--- src/rtl/mem_req_gen.sv ---
// mem_req_gen: clocked line-fill request generator with req/ready handshake, address modes, request limit and timeout.
// Ports: clk/rst (sync, active-high); enable, mode, base_addr, num_req control a run;
// mem_req/mem_addr/mem_ready/mem_data form the memory handshake; rsp_valid/rsp_addr/rsp_data
// present each captured line for one cycle; req_count, done and timeout_err report progress.
// Optional MEM_REQ_GEN_STATS_EN adds live latency counters on lat_max/lat_sum (tied to 0 otherwise).
module mem_req_gen #(
  parameter int ADDR_WIDTH = 32,
  parameter int DATA_WIDTH = 128,
  parameter int REQ_PERIOD = 10,
  parameter int TIMEOUT = 64,
  parameter int STRIDE = 4,
  parameter logic [31:0] SEED = 32'hACE1_2468
) (
  input  logic                  clk,
  input  logic                  rst,
  input  logic                  enable,
  input  logic [1:0]            mode,
  input  logic [ADDR_WIDTH-1:0] base_addr,
  input  logic [15:0]           num_req,
  output logic                  mem_req,
  output logic [ADDR_WIDTH-1:0] mem_addr,
  input  logic                  mem_ready,
  input  logic [DATA_WIDTH-1:0] mem_data,
  output logic                  rsp_valid,
  output logic [ADDR_WIDTH-1:0] rsp_addr,
  output logic [DATA_WIDTH-1:0] rsp_data,
  output logic [15:0]           req_count,
  output logic                  done,
  output logic                  timeout_err,
  output logic [15:0]           lat_max,
  output logic [31:0]           lat_sum
);
  localparam int LB = DATA_WIDTH / 8;
  localparam int WW = $clog2(TIMEOUT + 1);
  localparam int GW = $clog2(REQ_PERIOD);
  localparam logic [ADDR_WIDTH-1:0] LINE = ADDR_WIDTH'(LB);
  localparam logic [ADDR_WIDTH-1:0] SSTEP = ADDR_WIDTH'(STRIDE * LB);
  localparam logic [ADDR_WIDTH-1:0] AMASK = ~ADDR_WIDTH'(LB - 1);
  localparam logic [31:0] POLY = 32'h8020_0003;
  typedef enum logic [2:0] {IDLE, REQ, GAP, DONE, ERR} state_e;
  state_e state_q, state_d;
  logic [1:0] mode_q, mode_d;
  logic [ADDR_WIDTH-1:0] addr_q, addr_d, rsp_addr_q, rsp_addr_d, rnd_addr, adv_addr;
  logic [31:0] lfsr_q, lfsr_d, lfsr_nxt;
  logic [WW-1:0] wcnt_q, wcnt_d;
  logic [GW-1:0] gcnt_q, gcnt_d;
  logic rsp_valid_q, rsp_valid_d, done_q, done_d, terr_q, terr_d;
  logic [DATA_WIDTH-1:0] rsp_data_q, rsp_data_d;
  logic [15:0] cnt_q, cnt_d, cnt_new;
  logic start, fire, hit;
  assign lfsr_nxt = lfsr_q[0] ? ((lfsr_q >> 1) ^ POLY) : (lfsr_q >> 1);
  assign rnd_addr = lfsr_nxt[ADDR_WIDTH-1:0] & AMASK;
  assign adv_addr = mode_q == 2'd0 ? rnd_addr :
                    mode_q == 2'd1 ? addr_q + LINE :
                    mode_q == 2'd2 ? addr_q + SSTEP : addr_q;
  assign start = state_q == IDLE && enable;
  assign fire = state_q == REQ && mem_ready;
  assign cnt_new = cnt_q == 16'hFFFF ? cnt_q : cnt_q + 16'd1;
  assign hit = num_req != 16'd0 && cnt_new == num_req;
  always_comb begin
    state_d = state_q;
    mode_d = mode_q;
    addr_d = addr_q;
    lfsr_d = lfsr_q;
    wcnt_d = wcnt_q;
    gcnt_d = gcnt_q;
    cnt_d = cnt_q;
    done_d = done_q;
    terr_d = terr_q;
    rsp_valid_d = fire;
    rsp_addr_d = fire ? addr_q : rsp_addr_q;
    rsp_data_d = fire ? mem_data : rsp_data_q;
    case (state_q)
      IDLE: if (enable) begin
        state_d = REQ;
        mode_d = mode;
        addr_d = mode == 2'd0 ? rnd_addr : base_addr & AMASK;
        lfsr_d = mode == 2'd0 ? lfsr_nxt : lfsr_q;
        wcnt_d = '0;
        cnt_d = '0;
        done_d = 1'b0;
      end
      REQ: if (mem_ready) begin
        cnt_d = cnt_new;
        done_d = hit;
        gcnt_d = '0;
        state_d = hit ? DONE : !enable ? IDLE : GAP;
      end else if (wcnt_q == WW'(TIMEOUT - 1)) begin
        state_d = ERR;
        terr_d = 1'b1;
      end else begin
        wcnt_d = wcnt_q + 1'b1;
      end
      GAP: if (gcnt_q == GW'(REQ_PERIOD - 2)) begin
        // The LFSR only advances when a request is actually going to be issued.
        state_d = enable ? REQ : IDLE;
        addr_d = enable ? adv_addr : addr_q;
        lfsr_d = enable && mode_q == 2'd0 ? lfsr_nxt : lfsr_q;
        wcnt_d = '0;
      end else begin
        gcnt_d = gcnt_q + 1'b1;
      end
      DONE: state_d = enable ? DONE : IDLE;
      default: state_d = ERR;
    endcase
  end
  always_ff @(posedge clk) begin
    if (rst) begin
      state_q <= IDLE;
      mode_q <= '0;
      addr_q <= '0;
      lfsr_q <= SEED;
      wcnt_q <= '0;
      gcnt_q <= '0;
      cnt_q <= '0;
      done_q <= 1'b0;
      terr_q <= 1'b0;
      rsp_valid_q <= 1'b0;
      rsp_addr_q <= '0;
      rsp_data_q <= '0;
    end else begin
      state_q <= state_d;
      mode_q <= mode_d;
      addr_q <= addr_d;
      lfsr_q <= lfsr_d;
      wcnt_q <= wcnt_d;
      gcnt_q <= gcnt_d;
      cnt_q <= cnt_d;
      done_q <= done_d;
      terr_q <= terr_d;
      rsp_valid_q <= rsp_valid_d;
      rsp_addr_q <= rsp_addr_d;
      rsp_data_q <= rsp_data_d;
    end
  end
  assign mem_req = state_q == REQ;
  assign mem_addr = addr_q;
  assign rsp_valid = rsp_valid_q;
  assign rsp_addr = rsp_addr_q;
  assign rsp_data = rsp_data_q;
  assign req_count = cnt_q;
  assign done = done_q;
  assign timeout_err = terr_q;
`ifdef MEM_REQ_GEN_STATS_EN
  logic [15:0] lat_max_q, lat_max_d, lat16;
  logic [31:0] lat_sum_q, lat_sum_d, lat32;
  logic [32:0] sum33;
  always_comb begin
    // wcnt_q holds cycles waited so far; the completing cycle itself counts too.
    lat32 = 32'(wcnt_q) + 32'd1;
    lat16 = lat32 > 32'h0000_FFFF ? 16'hFFFF : lat32[15:0];
    sum33 = {1'b0, lat_sum_q} + {1'b0, lat32};
    lat_max_d = start ? '0 : fire && lat16 > lat_max_q ? lat16 : lat_max_q;
    lat_sum_d = start ? '0 : fire ? (sum33[32] ? '1 : sum33[31:0]) : lat_sum_q;
  end
  always_ff @(posedge clk) begin
    if (rst) begin
      lat_max_q <= '0;
      lat_sum_q <= '0;
    end else begin
      lat_max_q <= lat_max_d;
      lat_sum_q <= lat_sum_d;
    end
  end
  assign lat_max = lat_max_q;
  assign lat_sum = lat_sum_q;
`else
  assign lat_max = '0;
  assign lat_sum = '0;
`endif
endmodule
--- config.mk ---
export PLATFORM = asap7
export DESIGN_NAME = mem_req_gen
export DESIGN_NICKNAME = d
export VERILOG_FILES = /design/src/rtl/mem_req_gen.sv
export SDC_FILE = /design/constraint.sdc
export NUM_CORES = 1
export LEC_CHECK = 0
export BUFFER_PORTS_ARGS = -buffer_cell BUFx3_ASAP7_75t_R
export CAP_MARGIN = 5
export CORE_ASPECT_RATIO = 0.5
export CORE_MARGIN = 1.2
export CORE_UTILIZATION = 45
export CORNER = TC
export DETAILED_ROUTE_END_ITERATION = 8
export GPL_TIMING_DRIVEN = 0
export PLACE_DENSITY = 0.75
export RECOVER_POWER = 100
export SYNTH_ARGS = -nofsm -noshare
export SYNTH_HDL_FRONTEND = slang
export SYNTH_SLANG_ARGS = --single-unit
--- constraint.sdc ---
# times in ps, capacitances in fF
create_clock -name clk -period 553 [get_ports clk]
set_clock_uncertainty 20 [all_clocks]
set_input_delay 55.3 -clock clk [delete_from_list [all_inputs] [get_ports clk]]
set_output_delay 55.3 -clock clk [all_outputs]
set_load 3 [all_outputs]
==> impl_results.md, run 1 <==
* Status: finished, final reports clean
* Fmax at 2340 MHz
* DIE AREA at 517 um^2
* Core area at 400 um^2
* Worst min-delay path class: input pin to register
* DR pass1 iterations at 4
* Final hold vios at 0
* Crit path launch type: register
* Via-to-Cell Ratio at 7.18
* Via count at 16,900
* Layer with the highest usage: M2
* CTS tree: built
* P_int at 1.02 mW
* Layout Cells excl Fill at 2,348
* RSZ-0062 raised after global routing: no
* Total negative setup slack at 0 ps
* Max_cap viols at 0
* GPL Wtd Cong at 0.607
* Synth Flop Type: DFFHQNx1
* Latest clock arrival within the worst-skew pair at 84 ps
* M3 Use GR at 25.6%
* Area post-placement at 223 um^2
* Yosys cell types at 46
* Slew margin rel. at 72.8%
* DRT antenna net count at 0
* Final Max Slew Viols at 0
* Crit path max-delay family: simple AND/OR/NAND/NOR gates
* H-tree levels at 1
* M2 usage at 27.2%
* Final Setup Violations at 0
* P_sw at 0.411 mW
* Sw frac at 28.7%
* P_leak at 240 nW
* Share of power burned in registers at 43.7%
* First-pass GRT wire length at 8250 um
* CP peak stage delay at 61 ps
* Crit path time final at 428 ps
* GRT overflow at 0
* Largest net degree at the start of global routing at 27
* Clock slew at reported path FFs at 20 ps
* Vias in the first global route at 15,000
* CP cell instances: BUFx2, OR4x1, OR2x2, OR5x1, XNOR2x2, AND4x1, AND5x1, OA31x2
* Drt total wl at 5730 um
* CP bufs+invs at 1
* Synth Instances at 1,497
* Final instance area at 245 um^2
* Crit. End Element: register
* Worst-Margin Slew at 87.1 ps
* Grt M4 use at 3.23%
* Clk pwr share at 28.9%
* Tcrit/Tclk final at 77.3%
* Pwr/cell area at 5850 nW/um^2
* Root Driver: BUFx8
* I/O pins at 442
* Layout cell share with drive strength beyond 1 at 57.6%
* Critical path required time at 603 ps
* Port Buffers at 380
* WL per Instance at 2.44 um
* CTS buffer count at 14
* DR DRC count at 0
* # rows at 52
* Cell Area, Synth at 184 um^2
* Sequential fraction of the synthesis area at 39.8%
* Number of clock sinks at 251
* Initial DRC count at 398
* Die height at 16.7 um
* Die width at 31.0 um
* Crit-path slowest cell: OR5x1
* Fraction of registers with async set/reset at 0%
* Yosys warns at 1
* Crit path DAT at 478 ps
* Area delta synth->final at 33.2%
* Syn_area_per_cell at 0.123 um^2
* Clk buf depth at 3
* Final nets at 2,391
* Worst vdd ir at 2480 uV
* Final Power at 1.43 mW
* Logic pwr share at 27.4%
* Yosys reg bits at 251
* DPL Wire Length at 4270 um
* Maximum fanout along the worst path at 10
* N_diodes at 0
* Starting Density at 46.0%
* Placed cells at 2,063
* Global Route Usage Sum at 12.5%
* Critical path class: register to register
through the flow:
stage	setup WS (ps)	hold slack (ps)	utilization [%]
2_1_floorplan	154	32.1	-
3_3_place_gp	131	35.6	55.8
3_5_place_dp	129	36.4	55.8
4_1_cts	133	0.0785	61.5
5_1_grt	121	1.19	61.2
6_report	125	2.76	61.2
final timing paths:
kind                               startpoint  depth (start not counted)  slack (ps)            to
worst max register to register   req_count[5]                          8         125    state_q[1]
worst min register to register    timeout_err                          1          36   timeout_err
worst max-delay path             req_count[5]                          8         125    state_q[1]
worst min-delay path            base_addr[17]                          3           3  mem_addr[17]
cells in the final DEF, fill, tap and decap left out, drive strengths merged, types with 32 or more instances in the layout:
| cell type | n |
|---|---|
| BUF | 825 |
| DFFHQN | 251 |
| INV | 250 |
| OA211 | 203 |
| OR2 | 144 |
| NAND2 | 115 |
| AO21 | 64 |
| TIELO | 56 |
| OR3 | 41 |
| OA21 | 32 |
tightest hold or removal path, delay by kind of cell:
| kind | cells | cell delay (ps) |
|---|---|---|
| buffers and inverters | 1 | 14 |
| AO/OA/AOI/OAI | 2 | 52 |
routing by layer:
metal | vias up | wire, um
M1 | 6283 | -
M2 | 8786 | 2000
M3 | 1354 | 2710
M4 | 434 | 592
M5 | 0 | 430
M6 | 0 | 0
M7 | - | 0
final cells by class:
cell class	count	area, um^2
buffer	161	12.1
tap	131	3.82
fill	2146	155
sequential	251	73.2
clock buffer	23	5.85
multi-input combinational	835	87.4
timing repair buffer	641	49.4
tie	56	2.45
clock inverter	1	0.0729
inverter	249	10.9
kinds of logic (layout without fill, tap and decap cells):
logic type	Yosys count	count (layout)	synth area share, %
AOI/OAI and AO/OA	387	387	24.4
xor gates and xnor gates	23	23	2.02
buffers and inverters	410	1075	12.7
DFF	251	251	39.8
other	1	56	0.0238
and+or+nand+nor	425	425	21.1
cell usage after synthesis, types with 3 or more instances:
cell type  instances  share of area (%)
AND2x2            29                1.4
AND3x1            17               0.81
AND4x1             7               0.39
AND5x1             5               0.32
AO21x1            63                3.0
AO221x1           14                1.1
AO32x1             6               0.38
AOI211x1           3               0.29
AOI21x1           25                1.6
BUFx2            145                5.7
BUFx3              7               0.33
BUFx6f             7               0.55
DFFHQNx1         251                 40
INVx1            248                5.9
NAND2x1          115                5.5
NAND3x1            4               0.35
NOR2x1            28                1.3
OA211x2          203                 13
OA21x2            32                1.8
OA222x2            5               0.48
OA31x2             4               0.48
OAI21x1           15               0.95
OAI22x1            9               0.71
OR2x2            143                6.8
OR3x1             40                1.9
OR4x1             18                1.0
OR4x2              3               0.19
OR5x1              9               0.57
XNOR2x2           12                1.0
XOR2x2             9               0.78
what timing repair did:
| item | CTS | global route |
|---|---|---|
| endpoints found under the hold margin | 139 | 32 |
| resized for setup | 0 | 0 |
| setup buffers | 0 | 0 |
| hold buffers | 229 | 32 |
power by group through the flow:
stage / registers, mW / logic (mW) / clock network, mW
floorplan: 0.642 / 0.256 / 0
global placement: 0.646 / 0.370 / 0
detailed placement: 0.646 / 0.372 / 0
CTS: 0.628 / 0.401 / 0.415
global route: 0.628 / 0.409 / 0.430
finish: 0.627 / 0.394 / 0.414
state kept, by name (all words and copies together), names as in the netlist:
register / flops
req_count: 16
lfsr_q: 32
mode_q: 2
rsp_valid: 1
timeout_err: 1
done: 1
rsp_data: 128
mem_addr: 28
rsp_addr: 28
state_q: 3
wcnt_q: 7
gcnt_q: 4
Power figures use the tool's default switching activity.
==> run 2, diff against run 1 <==
==> constraint.sdc (replaced) <==
# times in ps, capacitances in fF
create_clock -name clk -period 405 [get_ports clk]
set_clock_uncertainty 20 [all_clocks]
set_input_delay 40.5 -clock clk [delete_from_list [all_inputs] [get_ports clk]]
set_output_delay 40.5 -clock clk [all_outputs]
set_load 3 [all_outputs]
==> run 2 against run 1 <==
Compared with the run above: largest cell class unchanged; hold slack worse by 1.2 ps; cell count up 5.4%; first-iteration DRC count down 9.0%; critical path type unchanged.
==> impl_results.md, run 2 (same netlist as run 1, synthesis figures left out) <==
* Status: finished, final reports clean
* H-tree levels at 1
* Worst R2R Setup Slack at 4 ps
* Drt total wl at 5970 um
* Crit path DAT at 451 ps
* Final Power at 1.99 mW
* Share of power burned in registers at 42.9%
* Critical path class: register to register
* Max_cap viols at 0
* Placed cells at 2,063
* Final instance area at 255 um^2
* Layout cell share with drive strength beyond 1 at 60.3%
* P_int at 1.42 mW
* Fillcell total at 2,149
* Hold path start: mem_data[47]
* CP cell instances: BUFx6f, OR4x1, BUFx3, NOR2x2, BUFx6f, AND4x2, AO221x1, AND3x1, AND5x2, OA31x2
* Number of clock sinks at 251
* GPL Wtd Cong at 0.607
* Sw frac at 28.8%
* R2R cell count at 10
* Crit path max-delay family: simple AND/OR/NAND/NOR gates
* Latest clock arrival within the worst-skew pair at 84 ps
* Die width at 31.0 um
* Global Route Usage Sum at 12.8%
* CTS tree: built
* Pwr/cell area at 7790 nW/um^2
* Port Buffers at 380
* Final Max Slew Viols at 0
* Worst vdd ir at 3650 uV
* Worst slack at placement at -18.6 ps
* Die height at 16.7 um
* WL per Instance at 2.41 um
* # rows at 52
* Core area at 400 um^2
* GRT overflow at 0
* Hold Crit Endpoint: rsp_data[47]
* Crit. End Element: register
* Root Driver: BUFx8
* P_sw at 0.573 mW
* R2R Path End: state_q[1]
* I/O pins at 442
* P_leak at 254 nW
* Clk buf depth at 3
* Initial DRC count at 362
* Crit path launch type: register
* CP peak stage delay at 55 ps
* CTS buffer count at 14
* N_diodes at 0
* Most common cell after layout, fill and taps aside: BUFx2
* Area of the multi-input gates at 87.6 um^2
* Final hold vios at 0
* Area delta synth->final at 38.8%
* Hold_ws at 1.56 ps
* Via count at 17,400
* Final nets at 2,518
* DIE AREA at 517 um^2
* Commonest cells after routing, fill and taps aside: BUFx2, INVx1, DFFHQNx1, BUFx3, OA211x2
* Largest net degree at the start of global routing at 27
* DR pass1 iterations at 7
* Total negative setup slack at 0 ps
* Slew margin rel. at 74.2%
* Clock slew at reported path FFs at 20 ps
* Start of the worst register-to-register path: req_count[5]
* Maximum fanout along the worst path at 10
* DRT antenna net count at 0
* Max reg flops at 128
* Critical path required time at 455 ps
* DR DRC count at 0
* Fmax at 2500 MHz
* Area post-placement at 223 um^2
* Critical path origin: req_count[5]
* Crit path time final at 401 ps
* Most frequent CP cell: BUFx6f
* Smallest setup slack after layout at 4.23 ps
* Layout Cells excl Fill at 2,475
* Final Setup Violations at 0
* Worst min-delay path class: input pin to register
* Worst-Margin Slew at 82.6 ps
* Post-layout util at 63.8%
* Starting Density at 46.0%
* Hold path cells at 4
* FF/Latch Area at 73.3 um^2
* CP bufs+invs at 3
* DPL Wire Length at 4270 um
* Logic pwr share at 28.5%
* Vias in the first global route at 15,400
* Tcrit/Tclk final at 99.0%
* Crit-path slowest cell: DFFHQNx1
* First-pass GRT wire length at 8450 um
* Via-to-Cell Ratio at 7.01
* Clk pwr share at 28.6%
==> run 2: cell types whose count changed in the layout (fill, tap and decap cells not counted), moves of 2 or more <==
cell / delta
BUFx2: +93
DFFHQNx2: +6
BUFx3: +31
DFFHQNx1: -6
BUFx6f: +2
==> run 2: power groups by stage <==
stage                     logic [mW]  clock network [mW]  registers, mW
after floorplan                0.350                   0          0.876
after global placement         0.505                   0          0.882
after detailed placement       0.507                   0          0.882
after CTS                      0.562               0.567          0.856
after global routing           0.589               0.589          0.855
final                          0.567               0.569          0.853
==> run 2: layout make-up <==
cell class / instances / share of cell area, %
multi-input combinational: 835 / 34.3
clock buffer: 23 / 2.29
tap: 131 / 1.50
timing repair buffer: 768 / 23.1
sequential: 251 / 28.7
inverter: 249 / 4.27
tie: 56 / 0.959
clock inverter: 1 / 0.0286
buffer: 161 / 4.81
==> run 2: routing by layer <==
layer	routed length, um	part of all wire (%)	GRT usage (%)
M2	2010	34	27.3
M3	2870	48	26.7
M4	629	11	3.34
M5	452	7.6	5.14
M6	0	0	0
M7	0	0	0
==> run 2: how the worst max path moves through the flow <==
stage / endpoint / slack, ps / cells past startpoint
6_report: state_q[1] / 4 / 10
5_1_grt: state_q[1] / -2 / 10
3_3_place_gp: state_q[1] / -17 / 8
4_1_cts: state_q[1] / 0.7 / 9
2_1_floorplan: state_q[1] / 6 / 8
3_5_place_dp: state_q[1] / -19 / 8
==> run 2: tightest hold or removal path: stages <==
cell     delay (ps)
BUFx2            15
BUFx3            16
BUFx2            17
OA211x2          30
==> run 2: repair_timing <==
item	CTS	global route
setup buffers	9	21
hold buffers	299	59
endpoints found under the hold margin	156	59
pin swaps	2	6
endpoints found under the setup margin	3	8
resized for setup	3	11
